==> src/rtl/ls_return_pkg.sv <==
// Shared types for the load-return tracker: slot record, load funct3 codes
// and the sub-unit index width helper.
package ls_return_pkg;

  localparam logic [2:0] FN3_LB  = 3'b000;
  localparam logic [2:0] FN3_LH  = 3'b001;
  localparam logic [2:0] FN3_LW  = 3'b010;
  localparam logic [2:0] FN3_LBU = 3'b100;
  localparam logic [2:0] FN3_LHU = 3'b101;

  // Slot fields are sized for the widest supported configuration; the
  // tracker zero-extends narrower sub-unit indices and ids into them.
  localparam int SLOT_SU_W = 8;
  localparam int SLOT_ID_W = 8;

  typedef struct packed {
    logic                 valid;
    logic                 returned;
    logic [SLOT_SU_W-1:0] subunit;
    logic [2:0]           fn3;
    logic [1:0]           byte_addr;
    logic [SLOT_ID_W-1:0] id;
    logic [31:0]          data;
  } ls_return_slot_t;

  function automatic int su_width(input int n);
    return (n <= 1) ? 1 : $clog2(n);
  endfunction

endpackage

==> src/rtl/ls_load_align.sv <==
// Load data alignment and extension: selects the addressed byte/halfword of a
// returned word and sign- or zero-extends it according to funct3.
module ls_load_align
  import ls_return_pkg::*;
(
  input  logic [2:0]  i_fn3,
  input  logic [1:0]  i_byte_addr,
  input  logic [31:0] i_data,
  output logic [31:0] o_result
);

  logic [15:0] w_half;
  logic [7:0]  w_byte;

  always_comb begin
    w_half = i_byte_addr[1] ? i_data[31:16] : i_data[15:0];
    w_byte = i_byte_addr[0] ? w_half[15:8] : w_half[7:0];
    case (i_fn3)
      FN3_LB:  o_result = {{24{w_byte[7]}}, w_byte};
      FN3_LH:  o_result = {{16{w_half[15]}}, w_half};
      FN3_LBU: o_result = {24'd0, w_byte};
      FN3_LHU: o_result = {16'd0, w_half};
      default: o_result = i_data;
    endcase
  end

endmodule

==> src/rtl/ls_load_return_tracker.sv <==
// In-order retirement of loads whose data comes back out of order from
// several load/store sub-units; CSR results take priority on writeback.
module ls_load_return_tracker
  import ls_return_pkg::*;
#(
  parameter int NUM_SUB_UNITS   = 4,
  parameter int MAX_OUTSTANDING = 4,
  parameter int ID_W            = 3,
  parameter int SU_W            = su_width(NUM_SUB_UNITS),
  parameter int CNT_W           = $clog2(MAX_OUTSTANDING + 1)
) (
  input  logic                        clk,
  input  logic                        rst,
  input  logic                        req_valid,
  input  logic [SU_W-1:0]             req_subunit,
  input  logic [2:0]                  req_fn3,
  input  logic [1:0]                  req_byte_addr,
  input  logic [ID_W-1:0]             req_id,
  output logic                        req_ready,
  input  logic [NUM_SUB_UNITS-1:0]    unit_data_valid,
  input  logic [NUM_SUB_UNITS*32-1:0] unit_data,
  input  logic                        csr_done,
  input  logic [31:0]                 csr_rd,
  input  logic [ID_W-1:0]             csr_id,
  output logic                        wb_done,
  output logic [31:0]                 wb_rd,
  output logic [ID_W-1:0]             wb_id,
  output logic                        empty,
  output logic [CNT_W-1:0]            count
);

  localparam int PTR_W = $clog2(MAX_OUTSTANDING);

  ls_return_slot_t         r_slot [MAX_OUTSTANDING];
  logic [PTR_W-1:0]        r_head;
  logic [PTR_W-1:0]        r_tail;
  logic [CNT_W-1:0]        r_count;

  logic [PTR_W-1:0]         w_match_idx [NUM_SUB_UNITS];
  logic [NUM_SUB_UNITS-1:0] w_match_hit;
  logic [PTR_W-1:0]         w_idx;
  logic                     w_full;
  logic                     w_push;
  logic                     w_head_ready;
  logic                     w_retire;
  logic [31:0]              w_aligned;
  logic                     w_unused_id;

  assign w_full       = (r_count == CNT_W'(MAX_OUTSTANDING));
  assign w_push       = req_valid & ~w_full;
  assign w_head_ready = r_slot[r_head].valid & r_slot[r_head].returned;
  assign w_retire     = w_head_ready & ~csr_done;
  assign w_unused_id  = ^r_slot[r_head].id;

  // Oldest-first search per sub-unit: scanning from the youngest offset down
  // leaves the slot closest to head as the final assignment.
  always_comb begin
    w_match_hit = '0;
    w_idx       = '0;
    for (int u = 0; u < NUM_SUB_UNITS; u++) begin
      w_match_idx[u] = '0;
      for (int k = MAX_OUTSTANDING - 1; k >= 0; k--) begin
        w_idx = r_head + PTR_W'(k);
        if (r_slot[w_idx].valid && !r_slot[w_idx].returned &&
            r_slot[w_idx].subunit == SLOT_SU_W'(u)) begin
          w_match_hit[u] = 1'b1;
          w_match_idx[u] = w_idx;
        end
      end
    end
  end

  ls_load_align u_align (
    .i_fn3       (r_slot[r_head].fn3),
    .i_byte_addr (r_slot[r_head].byte_addr),
    .i_data      (r_slot[r_head].data),
    .o_result    (w_aligned)
  );

  assign req_ready = rst | ~w_full;
  assign empty     = rst | (r_count == '0);
  assign count     = rst ? '0 : r_count;
  assign wb_done   = ~rst & (csr_done | w_head_ready);
  assign wb_rd     = rst ? '0 : csr_done ? csr_rd :
                     w_retire ? w_aligned : '0;
  assign wb_id     = rst ? '0 : csr_done ? csr_id :
                     w_retire ? r_slot[r_head].id[ID_W-1:0] : '0;

  // Push, returns and retire touch distinct slots, so all apply in one edge.
  always_ff @(posedge clk) begin
    if (rst) begin
      for (int i = 0; i < MAX_OUTSTANDING; i++) begin
        r_slot[i].valid    <= 1'b0;
        r_slot[i].returned <= 1'b0;
      end
      r_head  <= '0;
      r_tail  <= '0;
      r_count <= '0;
    end else begin
      if (w_retire) begin
        r_slot[r_head].valid    <= 1'b0;
        r_slot[r_head].returned <= 1'b0;
        r_head                  <= r_head + 1'b1;
      end
      for (int u = 0; u < NUM_SUB_UNITS; u++) begin
        if (unit_data_valid[u] && w_match_hit[u]) begin
          r_slot[w_match_idx[u]].returned <= 1'b1;
          r_slot[w_match_idx[u]].data     <= unit_data[u*32 +: 32];
        end
      end
      if (w_push) begin
        r_slot[r_tail].valid     <= 1'b1;
        r_slot[r_tail].returned  <= 1'b0;
        r_slot[r_tail].subunit   <= SLOT_SU_W'(req_subunit);
        r_slot[r_tail].fn3       <= req_fn3;
        r_slot[r_tail].byte_addr <= req_byte_addr;
        r_slot[r_tail].id        <= SLOT_ID_W'(req_id);
        r_tail                   <= r_tail + 1'b1;
      end
      case ({w_push, w_retire})
        2'b10:   r_count <= r_count + 1'b1;
        2'b01:   r_count <= r_count - 1'b1;
        default: r_count <= r_count;
      endcase
    end
  end

  always @(posedge clk) begin
    if (!rst) begin
      assert (!(req_valid && w_full))
        else $error("load pushed while tracker full");
      for (int u = 0; u < NUM_SUB_UNITS; u++) begin
        if (unit_data_valid[u]) begin
          assert (w_match_hit[u])
            else $warning("sub-unit %0d returned data with no outstanding load", u);
        end
      end
    end
  end

endmodule
==> config.mk <==
export PLATFORM = ihp-sg13g2
export DESIGN_NAME = ls_load_return_tracker
export DESIGN_NICKNAME = d
export VERILOG_FILES = /design/src/rtl/ls_return_pkg.sv /design/src/rtl/ls_load_align.sv /design/src/rtl/ls_load_return_tracker.sv
export SDC_FILE = /design/constraint.sdc
export NUM_CORES = 1
export LEC_CHECK = 0
export ABC_AREA = 1
export ABC_CLOCK_PERIOD_IN_PS = 2280
export BUFFER_PORTS_ARGS = -buffer_cell sg13g2_buf_4
export CORE_MARGIN = 20
export CORE_UTILIZATION = 28
export DETAILED_ROUTE_END_ITERATION = 6
export GPL_ROUTABILITY_DRIVEN = 1
export GPL_TIMING_DRIVEN = 0
export HOLD_SLACK_MARGIN = 0.12
export PLACE_DENSITY_LB_ADDON = 0.15
export SKIP_CTS_REPAIR_TIMING = 1
export SLEW_MARGIN = 5
export SYNTH_ARGS = -nofsm -noshare
export SYNTH_HDL_FRONTEND = slang
export SYNTH_SLANG_ARGS = --single-unit
==> constraint.sdc <==
create_clock -name clk -period 2.28 [get_ports clk]
set_input_delay 0.342 -clock clk [delete_from_list [all_inputs] [get_ports clk]]
set_output_delay 0.342 -clock clk [all_outputs]
set_load 0.02 [all_outputs]
# Word-level counts from Yosys, hierarchy flattened
# Memory sizes are Yosys's and may differ from the RTL's. A register that Yosys moved wholly into a read port is not among the register bits.
# Index checks and enable logic that the tools add are counted.
# totals
ff_bits,7
latchBits,0
ram_bits,176
rom_bits,0
elab_cells,154
n_memories,1
# memory_table
name,depth,width,read_ports,rd_clocked_by_memory_dff,wr,line_no,text
r_slot,4,44,4,1,6,ls_load_return_tracker.sv:34,ls_return_slot_t r_slot [MAX_OUTSTANDING];
# op_classes
n_addsub,6
mul,0
n_div,0
n_lt_le_gt_ge,0
eq_ne,18
n_shift,0
n_mux,77
n_bitwise,10
reduce_logical,39
# ops
operator,count
$mux 44,4
$reduce_or 44->1,4
$pmux 32 s4,1
$mux 32,3
$eq 8x2->1 const B,8
$mux 2,23
$mux 1,36
$eq 8x1->1 const B,4
$logic_not 8->1,4
$logic_and 1x1->1,24
$mux 16,1
$mux 3,4
$mux 4,3
$eq 3x3->1 const B,3
$mux 8,1
$logic_not 3->1,2
$pmux 3 s2,1
$add 2x1->2 const B,2
$add 2x2->2 const B,2
$and 1x1->1,4
$logic_not 1->1,4
$add 3x1->3 const B,1
$eq 3x1->1 const B,1
$not 1->1,3
5 further kinds,7

# Longest topological paths before layout
# Gate-level depths: netlist of run 1.
# An unclocked memory read counts as a cell.
# logic_depth
word_depth,15
depth_mapped,23

# Hierarchy
# A second synthesis of run 1 with hierarchy kept.
# hier_totals
hier_cells,2561
area_unflattened_um2,29897.9
# modules_own_cells
module,instances,cells_each,area_each_um2,seq_area_each_um2
ls_load_return_tracker,1,2431,28774.8,9062.9
ls_load_align,1,130,1123.1,0.0

# Worst setup path after synthesis of run 1
# OpenSTA, ideal clock, no wires.
# synth_timing
path_kind,register -> output
from,register (tool-made name)
to,output wb_rd[22]
arrival_time_ps,1650
required_ps,1938
setup_slack_ps,288
path_stages_with_launch,18
path_cell_list,dfrbpq_1 -> buf_8 -> buf_8 -> buf_4 -> buf_4 -> a21oi_1 -> o21ai_1 -> nand2_1 -> nor2_1 -> buf_2 -> a21oi_1 -> nand2b_1 -> buf_2 -> nand2_1 -> buf_2 -> buf_2 -> a21oi_1 -> o21ai_1
# synth_rtl
item,line_no,text
end: declaration,ls_load_return_tracker.sv:26,"output logic [31:0] wb_rd,"

==> results of run 1 <==
[cells in the final DEF (no fill, tap or decap), drive strengths merged]
| master | instances |
|---|---|
| o21ai | 167 |
| dfrbpq | 185 |
| xnor2 | 1 |
| nand2b | 12 |
| inv | 186 |
| nand3b | 1 |
| a22oi | 56 |
| a21oi | 171 |
| nor3 | 16 |
| a21o | 22 |
| nand3 | 248 |
| and2 | 4 |
| nand4 | 1 |
| tiehi | 185 |
| nor2b | 30 |
| nand2 | 963 |
| nor2 | 224 |
| buf | 759 |
[metrics by stage]
step                      total power (W)  hold WS (ns)
final                              0.0150         0.205
after global routing               0.0156         0.141
after CTS                          0.0139         0.148
after detailed placement          0.00945         0.283
after global placement            0.00928         0.280
after floorplan                   0.00799         0.268
[worst reg2reg max path, stage by stage, from the launching register on]
cell	delay, ns
dfrbpq_2	0.21
buf_8	0.10
buf_4	0.13
nand2_1	0.08
nor2_1	0.09
nor2_2	0.07
nor2_2	0.11
buf_1	0.11
buf_1	0.07
nand3_1	0.09
buf_2	0.12
nand2_1	0.04
nor2_1	0.04
nor2b_2	0.09
buf_1	0.10
nand2_2	0.06
nor2_2	0.12
nor2_2	0.08
buf_8	0.10
nand2_2	0.04
buf_8	0.10
buf_8	0.09
buf_8	0.09
nand3_1	0.20
nand2_1	0.07
[worst paths after layout]
| kind | from | to | slack, ns |
|---|---|---|---|
| setup reg to reg | register | r_slot[3][23]$_DFFE_PP_ | -0.22 |
| hold reg to reg | r_slot[1][15]$_DFFE_PP_ | r_slot[1][15]$_DFFE_PP_ | 0.28 |
| hold / removal | req_fn3[1] | r_slot[2][38]$_DFFE_PP_ | 0.21 |
| setup / recovery | register | wb_rd[17] | -0.42 |
[cell type report]
| type | count | area, µm² | area share |
|---|---|---|---|
| plain buffers | 175 | 3290 | 0.0767 |
| clock buffers | 49 | 2220 | 0.0519 |
| clock inverters | 7 | 38.1 | 0.000889 |
| inverters | 179 | 1060 | 0.0246 |
| multi-input cells | 1916 | 16700 | 0.389 |
| flip-flops and latches | 185 | 9070 | 0.212 |
| tie cells | 185 | 1340 | 0.0313 |
| repair buffers | 535 | 9170 | 0.214 |
[kinds of logic after synthesis]
group	count (synthesis)
other	1
and+or+nand+nor	1499
buffers and inverters	366
AOI/OAI and AO/OA	416
xor gates and xnor gates	1
DFF	185
[routing by layer]
layer	global-route usage	wire length, µm
Metal3	0.207	57600
Metal2	0.244	51100
Metal5	0.00139	423
Metal4	0.0102	9010
[sequential cells by signal (all words and copies together) (netlist names), named ones only]
signal / flops
r_count: 3
r_tail: 2
r_head: 2
r_slot: 176
[where the power goes]
group	switching [W]	total, W	internal, W
registers	0.000413	0.00616	0.00575
clock network	0.00133	0.00446	0.00312
logic	0.00243	0.00442	0.00199
==> out/metrics.csv, run 1 <==
stage;metric;value;unit
sta;Least-Margin Pin Slew;0.379;ns
sta;final setup fails;149;
placed_design;port bufs;220;
run_status;failing checks;fanout limit, setup timing;
yosys;compound-cell area share of the yosys netlist;0.140;
critical_path;Worst setup SP type;register;
clock_network;Root Driver;buf_16;
die;DIE WIDTH;358;µm
yosys;Post-synth top cells;nand2_1 (927), nand3_1 (248), dfrbpq_1 (185);
yosys;Mapped Avg Cell Area;11.5;µm²
critical_path;CP top delay family;buffers and inverters;
placed_design;Post-DP Area;0.0340;mm²
placed_design;pre-CTS setup slack;-1.86;ns
pwr;peak supply drop;0.0122;V
grt;initial antenna violation count;0;
detailed_routing;Remaining DRCs;0;
critical_path;Crit-path slowest cell;dfrbpq_1;
cells_and_area;Cell Count, Final, Fillers Out;3231;
clock_network;TritonCTS clock tree;done;
die;Tap Count;0;
detailed_routing;Detail Route Antenna Nets;0;
yosys;Synth Flop Type;dfrbpq_1;
clock_network;CTS clk-pin slew, worst paths;0.02;ns
sta;Final Max Tran Viols;0;
placed_design;dpl hpwl;94.9;mm
sta;Peak Freq;371;MHz
yosys;Mapped Area;0.0284;mm²
worst_hold_path;Hold Path Cell Cnt;3;
grt;global-route wire length before repair;157;mm
placed_design;routability cong.;0.547;
clock_network;# clock sinks;185;
job;# Max-Cap Violations;0;
yosys;share of the synthesized area in the top cell type;0.319;
cells_and_area;post-layout util;0.429;
grt;largest net degree at the start of global routing;17;
critical_path;critical path buffer and inverter count;12;
critical_path;R2R depth;24;
cells_and_area;final instance area;0.0429;mm²
yosys;Synth area leaders;dfrbpq_1 (32%), nand2_1 (24%), nand3_1 (7.9%);
sta;Final min period;2.70;ns
yosys;Synth Register Bits;185;
detailed_routing;DRT Pass-1 Iters;5;
sta;RSZ-0062 raised after global routing;yes;
sta;max_slew headroom;0.849;
critical_path;Worst Setup End Kind;output pin;
die;die height;358;µm
die;# IOs;222;
critical_path;Critical Path AT;2.36;ns
yosys;XOR/XNOR Fraction of Synth Area;0.000511;
detailed_routing;vias per inst;6.03;
yosys;cell taking the most area after synthesis;dfrbpq_1;
cells_and_area;share of cells above drive strength 1;0.292;
cells_and_area;P&R area growth vs syn;50.9;%
detailed_routing;Avg WL per Cell;36.6;µm
critical_path;crit path cell chain;buf_8, buf_16, buf_16, buf_16, buf_16, buf_8, buf_8, o21ai_1, nand2_2, nor2_1, buf_8, a21oi_2, nand2b_2, buf_8, nand2_2, buf_8, buf_1, a21oi_1, o21ai_1, buf_4;
clock_network;total CTS buffers;49;
yosys;sequential fraction of the synthesis area;0.319;
critical_path;CP required;1.94;ns
sta;Post-Route Skew;0.00635;ns
yosys;Netlist cell types;30;
critical_path;most used cell, CP;buf_8;
yosys;count leader, synth;nand2_1;
critical_path;stages on the worst setup path;20;
detailed_routing;Via Count;19500;
die;die area;0.128;mm²
die;Core ar.;0.0998;mm²
worst_hold_path;worst min path class;in -> reg;
detailed_routing;initial drt markers;1442;
critical_path;Largest stage delay, worst path;0.18;ns
run_status;status;complete, but fails checks;
clock_network;Worst-Skew Late Latency;0.31;ns
yosys;Ys Warns;1;
placed_design;dpl cells;3018;
yosys;Simple-Gate Fraction of Synth Area;0.415;
critical_path;critical path class;reg -> out;
pwr;pwr/cell area;351;mW/mm²
yosys;mux share of post-synthesis cell area;0;
yosys;largest family of logic cells by synthesized area;simple AND/OR/NAND/NOR gates;
clock_network;Clock Path Buffers;3;
grt;vias in the first global route;18200;
yosys;Mapped Cells;2468;
sta;Fin. Hold Viols;0;
sta;setup slack after layout;-0.418;ns
sta;max-fanout violation count;1;
cells_and_area;antenna diode count;0;
detailed_routing;final WL;118;mm
grt;Tot GR Track Use;0.115;
die;row cnt;83;
cells_and_area;Final nets;3407;
sta;setup TNS;-18.78;ns
cells_and_area;Fillers;6303;
grt;Congestion Overflow GR;0;
die;initial core utilization;0.284;
clock_network;CTS H-tree lvls;5;
critical_path;Crit Path Max Fanout;8;
sta;final period utilization;1.18;
pwr;leakage;3920;nW
Power figures use the tool's default switching activity.
==> run 2: changes to the inputs <==
--- a/config.mk
+++ b/config.mk
@@ -5,7 +5,6 @@
 export SDC_FILE = /design/constraint.sdc
 export NUM_CORES = 1
 export LEC_CHECK = 0
-export ABC_AREA = 1
 export ABC_CLOCK_PERIOD_IN_PS = 2280
 export BUFFER_PORTS_ARGS = -buffer_cell sg13g2_buf_4
 export CORE_MARGIN = 20
==> run 2 against run 1 <==
  * The flow still finishes with violations (fanout limit, setup timing)
  * Highest routed layer unchanged
  * Clock power about the same
  * Fmax increased by 12%
  * Largest cell class unchanged
  * Clock skew increased by 0.014 ns
  * Cell area decreased by 13%
  * First-iteration DRC count decreased by 25%
  * Critical path depth decreased by 7
  * Wire length decreased by 21%
  * Via count decreased by 26%
==> out/metrics.csv, run 2 <==
stage;metric;value;unit
sta;Least-Margin Pin Slew;0.374;ns
pwr;peak supply drop;0.00714;V
worst_hold_path;Worst Hold End;r_slot[3][33]$_DFFE_PP_;
critical_path;crit path cell chain;buf_16, buf_16, buf_16, mux4_1, buf_8, buf_16, nor2_2, and2_2, nor2_2, buf_8, a221oi_1, o21ai_1, buf_4;
sta;setup slack after layout;-0.133;ns
yosys;Mapped Avg Cell Area;16.7;µm²
critical_path;most used cell, CP;buf_16;
worst_hold_path;Hold Path Cell Cnt;2;
grt;Tot GR Track Use;0.103;
critical_path;CP required;1.94;ns
die;DIE WIDTH;335;µm
clock_network;CTS clk-pin slew, worst paths;0.02;ns
worst_hold_path;worst min path class;in -> reg;
yosys;Ys Warns;1;
cells_and_area;Regs by FF count;r_slot: 176 flops, r_count: 3 flops;
clock_network;Worst-Skew Late Latency;0.31;ns
grt;Congestion Overflow GR;0;
yosys;Synth Register Bits;185;
sta;final period utilization;1.06;
cells_and_area;Final nets;2348;
die;die area;0.112;mm²
detailed_routing;Detail Route Antenna Nets;0;
die;# IOs;222;
yosys;Post-synth top cells;dfrbpq_1 (185), o21ai_1 (159), a221oi_1 (137);
cells_and_area;P&R area growth vs syn;52.2;%
detailed_routing;Metal4 Wirelength;4.90;mm
critical_path;critical path class;reg -> out;
die;die height;335;µm
grt;largest net degree at the start of global routing;17;
yosys;Synth area leaders;dfrbpq_1 (37%), mux4_1 (8.8%), a221oi_1 (8.2%);
clock_network;Clock Path Buffers;3;
sta;Final Max Tran Viols;0;
cells_and_area;register name with the most flops;r_slot;
yosys;Synth Flop Type;dfrbpq_1;
cells_and_area;leading cell type in the layout, fill and taps excluded;buf_4;
cells_and_area;Cell Count, Final, Fillers Out;2172;
detailed_routing;vias per inst;6.65;
detailed_routing;initial drt markers;1078;
die;Tap Count;0;
die;Core ar.;0.0858;mm²
pwr;total chip power;0.0137;W
detailed_routing;Metal3 wire length;42.0;mm
cells_and_area;Largest register FFs;176;
worst_hold_path;Min-Delay Startpoint;req_id[1];
grt;global-route wire length before repair;124;mm
cells_and_area;antenna diode count;0;
critical_path;Reg2Reg Launch Point;r_head[0]$_SDFFE_PP0P_;
cells_and_area;most frequent cells in the layout;buf_4 (266), tiehi (185), dfrbpq_1 (181);
critical_path;Worst Setup End Kind;output pin;
grt;vias in the first global route;14100;
detailed_routing;DRT Pass-1 Iters;4;
placed_design;port bufs;220;
grt;initial antenna violation count;0;
critical_path;Reg2Reg Capture Point;r_slot[1][1]$_DFFE_PP_;
run_status;status;complete, but fails checks;
critical_path;Largest stage delay, worst path;0.31;ns
clock_network;total CTS buffers;49;
clock_network;TritonCTS clock tree;done;
sta;max_slew headroom;0.851;
cells_and_area;share of cells above drive strength 1;0.323;
placed_design;dpl cells;1968;
yosys;count leader, synth;dfrbpq_1;
critical_path;Crit Path Max Fanout;7;
pwr;leakage;3410;nW
yosys;Mapped Cells;1456;
critical_path;Worst setup SP type;register;
critical_path;Critical Path AT;2.07;ns
critical_path;R2R Setup Slk;-0.13;ns
sta;Peak Freq;414;MHz
yosys;Netlist cell types;42;
critical_path;stages on the worst setup path;13;
detailed_routing;final WL;92.8;mm
pwr;pwr/cell area;369;mW/mm²
sta;Post-Route Skew;0.0206;ns
yosys;sequential fraction of the synthesis area;0.372;
sta;max-fanout violation count;1;
detailed_routing;Via Count;14400;
sta;final setup fails;110;
sta;Final min period;2.41;ns
job;# Max-Cap Violations;0;
sta;RSZ-0062 raised after global routing;yes;
critical_path;critical path buffer and inverter count;7;
die;row cnt;77;
detailed_routing;Remaining DRCs;0;
yosys;cell taking the most area after synthesis;dfrbpq_1;
clock_network;Root Driver;buf_16;
critical_path;CP top delay family;buffers and inverters;
placed_design;routability cong.;0.541;
placed_design;dpl hpwl;73.0;mm
critical_path;Crit-path slowest cell;a221oi_1;
clock_network;# clock sinks;185;
yosys;share of the synthesized area in the top cell type;0.372;
run_status;failing checks;fanout limit, setup timing;
detailed_routing;Avg WL per Cell;42.7;µm
critical_path;R2R depth;22;
yosys;Mapped Area;0.0244;mm²
die;initial core utilization;0.284;
clock_network;CTS H-tree lvls;5;
sta;Fin. Hold Viols;0;
detailed_routing;Metal2 WL;45.3;mm
run 2: worst reg2reg max path: cells and delay by family (launching register included):
family,cells,stage delay [ns]
AOI/OAI and AO/OA,3,0.36
and+or+nand+nor,5,0.62
buffers and inverters,14,1.13
DFF,1,0.18
run 2: cell families after synthesis:
group	share of synthesized area
multiplexers	0.123
flip-flops	0.372
buffers and inverters	0.106
AO/OA/AOI/OAI	0.244
other	0.000298
XOR/XNOR	0.00417
AND/OR/NAND/NOR	0.151
run 2: worst max path at each step:
stage / slack, ns / endpoint
2_1_floorplan: 0.18 / wb_rd[21]
3_3_place_gp: -0.67 / wb_rd[6]
3_5_place_dp: -1.28 / r_slot[3][20]$_DFFE_PP_
4_1_cts: -1.32 / r_slot[3][11]$_DFFE_PP_
5_1_grt: -0.30 / wb_rd[6]
6_report: -0.13 / wb_rd[6]
run 2: metal layers:
layer   track usage  share of wire  vias to the layer above
Metal4      0.00497          0.053                       30
Metal1            -              -                     6882
Metal2        0.239           0.49                     6914
Metal5      0.00195         0.0059                        -
Metal3        0.173           0.45                      619
run 2: metrics by stage:
step	hold WS [ns]	area, µm²	setup WS [ns]	setup TNS (ns)	utilization
final	0.234	37100	-0.133	-5.88	0.432
after global routing	0.129	37100	-0.304	-26.88	0.432
after CTS	0.193	31900	-1.32	-128.31	0.372
after detailed placement	0.276	29700	-1.28	-113.14	0.346
after global placement	0.275	28900	-0.671	-13.39	0.337
after floorplan	0.262	25700	0.179	0	-
run 2: area by class of cell:
class | instances | area (µm²)
plain buffers | 161 | 2960
inverters | 46 | 267
tie cells | 185 | 1340
fillers | 5121 | 48700
clock inverters | 7 | 38.1
clock buffers | 49 | 2220
multi-input cells | 1044 | 13100
repair buffers | 495 | 8130
flip-flops and latches | 185 | 9070
run 2: where the power goes:
part	internal (W)	switching [W]	total (W)
clock	0.00312	0.00131	0.00444
combinational	0.00178	0.00155	0.00333
sequential	0.00562	0.000316	0.00594
total	0.0105	0.00318	0.0137
==> run 3: changes to the inputs <==
--- a/config.mk
+++ b/config.mk
@@ -15,6 +15,7 @@
 export HOLD_SLACK_MARGIN = 0.12
 export PLACE_DENSITY_LB_ADDON = 0.15
 export SKIP_CTS_REPAIR_TIMING = 1
+export SKIP_LAST_GASP = 1
 export SLEW_MARGIN = 5
 export SYNTH_ARGS = -nofsm -noshare
 export SYNTH_HDL_FRONTEND = slang
==> run 3 against run 2 <==
  * The run still ends with fanout limit, setup timing unresolved
  * Wire length is 0.13% lower
  * First-iteration DRC count is 7.2% higher
  * Flip-flop and latch count stayed put
  * Core utilization is 0.21 points lower
  * Highest routed layer unchanged
  * Final cell count stayed put
  * Non-clock buffer count stayed put
==> out/metrics.csv, run 3 (synthesized netlist as in run 2, its figures left out) <==
stage;metric;value;unit
clock_network;CTS clk-pin slew, worst paths;0.02;ns
detailed_routing;vias per inst;6.62;
critical_path;R2R Setup Slk;-0.12;ns
detailed_routing;Metal3 wire length;42.0;mm
placed_design;dpl hpwl;73.0;mm
cells_and_area;FF+latch area;0.00907;mm²
pwr;combinational power share;0.242;
pwr;peak supply drop;0.00722;V
die;Tap Count;0;
grt;largest net degree at the start of global routing;17;
pwr;Switching Share;0.232;
pwr;sequential fraction of design power;0.433;
sta;setup slack after layout;-0.126;ns
sta;Final min period;2.41;ns
die;die height;335;µm
sta;max-fanout violation count;1;
cells_and_area;P&R area growth vs syn;51.5;%
cells_and_area;antenna diode count;0;
sta;final setup fails;105;
critical_path;Critical Path AT;2.06;ns
detailed_routing;Metal4 Wirelength;4.79;mm
clock_network;Worst-Skew Late Latency;0.31;ns
critical_path;CP required;1.94;ns
grt;global-route wire length before repair;124;mm
sta;Least-Margin Pin Slew;0.375;ns
worst_hold_path;Hold Path Cell Cnt;2;
sta;Final Max Tran Viols;0;
detailed_routing;Detail Route Antenna Nets;0;
die;DIE WIDTH;335;µm
grt;Congestion Overflow GR;0;
worst_hold_path;Min-Delay Startpoint;req_id[1];
sta;Post-Route Skew;0.0211;ns
placed_design;port bufs;220;
detailed_routing;Via Count;14400;
pwr;leakage;3410;nW
detailed_routing;Remaining DRCs;0;
critical_path;R2R depth;21;
clock_network;CTS H-tree lvls;5;
clock_network;total CTS buffers;49;
clock_network;Clock Path Buffers;3;
placed_design;routability cong.;0.541;
clock_network;TritonCTS clock tree;done;
clock_network;# clock sinks;185;
sta;max_slew headroom;0.851;
cells_and_area;register name with the most flops;r_slot;
grt;initial antenna violation count;0;
cells_and_area;share of cells above drive strength 1;0.316;
pwr;clock power share;0.325;
critical_path;Crit Path Max Fanout;7;
sta;WHS;0.235;ns
cells_and_area;Final nets;2348;
detailed_routing;Avg WL per Cell;42.7;µm
cells_and_area;Cell Count, Final, Fillers Out;2172;
die;# IOs;222;
pwr;internal power;0.0105;W
cells_and_area;Fillers;5140;
cells_and_area;Largest register FFs;176;
worst_hold_path;worst min path class;in -> reg;
critical_path;Reg2Reg Capture Point;r_slot[1][26]$_DFFE_PP_;
detailed_routing;Metal2 WL;45.4;mm
cells_and_area;Regs by FF count;r_slot: 176 flops, r_count: 3 flops;
sta;RSZ-0062 raised after global routing;yes;
run_status;failing checks;fanout limit, setup timing;
die;Core ar.;0.0858;mm²
sta;final period utilization;1.06;
worst_hold_path;Worst Hold End;r_slot[3][33]$_DFFE_PP_;
pwr;Sw Pwr;0.00318;W
cells_and_area;leading cell type in the layout, fill and taps excluded;buf_4;
sta;Peak Freq;416;MHz
grt;vias in the first global route;14100;
detailed_routing;initial drt markers;1156;
clock_network;Root Driver;buf_16;
sta;Fin. Hold Viols;0;
cells_and_area;area of the multi-input gates;0.0130;mm²
run_status;status;complete, but fails checks;
critical_path;Worst Setup End Kind;output pin;
pwr;total chip power;0.0137;W
critical_path;Reg2Reg Launch Point;r_head[0]$_SDFFE_PP0P_;
die;die area;0.112;mm²
die;initial core utilization;0.284;
critical_path;Worst setup SP type;register;
detailed_routing;final WL;92.7;mm
pwr;pwr/cell area;371;mW/mm²
job;# Max-Cap Violations;0;
cells_and_area;most frequent cells in the layout;buf_4 (268), tiehi (185), dfrbpq_1 (181);
grt;Tot GR Track Use;0.103;
die;row cnt;77;
placed_design;dpl cells;1968;
critical_path;critical path class;reg -> out;
detailed_routing;DRT Pass-1 Iters;5;
## run 3: changes by cell type in the layout (fill, tap and decap cells not counted), moves of 2 or more
cell / change
a21oi_1: +4
buf_8: -7
buf_4: +2
buf_1: +9
buf_2: -3
a21oi_2: -4
## run 3: cell type report
cell class / count / area share
Buffer: 161 / 0.0790
Clock buffer: 49 / 0.0602
Clock inverter: 7 / 0.00103
Inverter: 46 / 0.00722
Multi-Input combinational cell: 1044 / 0.353
Sequential cell: 185 / 0.246
Tie cell: 185 / 0.0364
Timing Repair Buffer: 495 / 0.217
## run 3: worst max-delay path: stages (launching register included)
cell and delay (ns):
dfrbpq_2 0.20, buf_16 0.08, buf_16 0.07, buf_16 0.07, mux4_1 0.26, buf_8 0.10
buf_16 0.07, nor2_2 0.05, and2_2 0.13, nor2_2 0.07, buf_8 0.09, a221oi_1 0.30
o21ai_1 0.14, buf_4 0.11
## run 3: how the worst max path moves through the flow
stage | startpoint | to | cells after the start
4_1_cts | r_head[0]$_SDFFE_PP0P_ | r_slot[3][11]$_DFFE_PP_ | 19
6_report | register | wb_rd[3] | 13
3_5_place_dp | r_head[0]$_SDFFE_PP0P_ | r_slot[3][20]$_DFFE_PP_ | 19
2_1_floorplan | register | wb_rd[21] | 9
5_1_grt | register | wb_rd[6] | 13
3_3_place_gp | register | wb_rd[6] | 8
## run 3: metal layers
layer,global-route usage,part of all wire,vias to the layer above
Metal1,-,-,6881
Metal2,0.239,0.49,6877
Metal3,0.173,0.45,589
Metal4,0.00497,0.052,22
Metal5,0.00195,0.0050,-
## run 3: power by group through the flow
| stage | clock (W) | combinational (W) | sequential (W) |
|---|---|---|---|
| floorplan | 0 | 0.00170 | 0.00584 |
| global placement | 0 | 0.00261 | 0.00594 |
| detailed placement | 0 | 0.00267 | 0.00596 |
| CTS | 0.00447 | 0.00269 | 0.00593 |
| global route | 0.00462 | 0.00353 | 0.00599 |
| finish | 0.00445 | 0.00331 | 0.00593 |
## run 3: stage by stage
stage | worst slack (ns) | TNS [ns] | area [µm²] | util
floorplan | 0.179 | 0 | 25700 | -
global placement | -0.671 | -13.39 | 28900 | 0.337
detailed placement | -1.28 | -113.14 | 29700 | 0.346
CTS | -1.32 | -128.31 | 31900 | 0.372
global route | -0.304 | -27.83 | 36900 | 0.430
finish | -0.126 | -4.59 | 36900 | 0.430
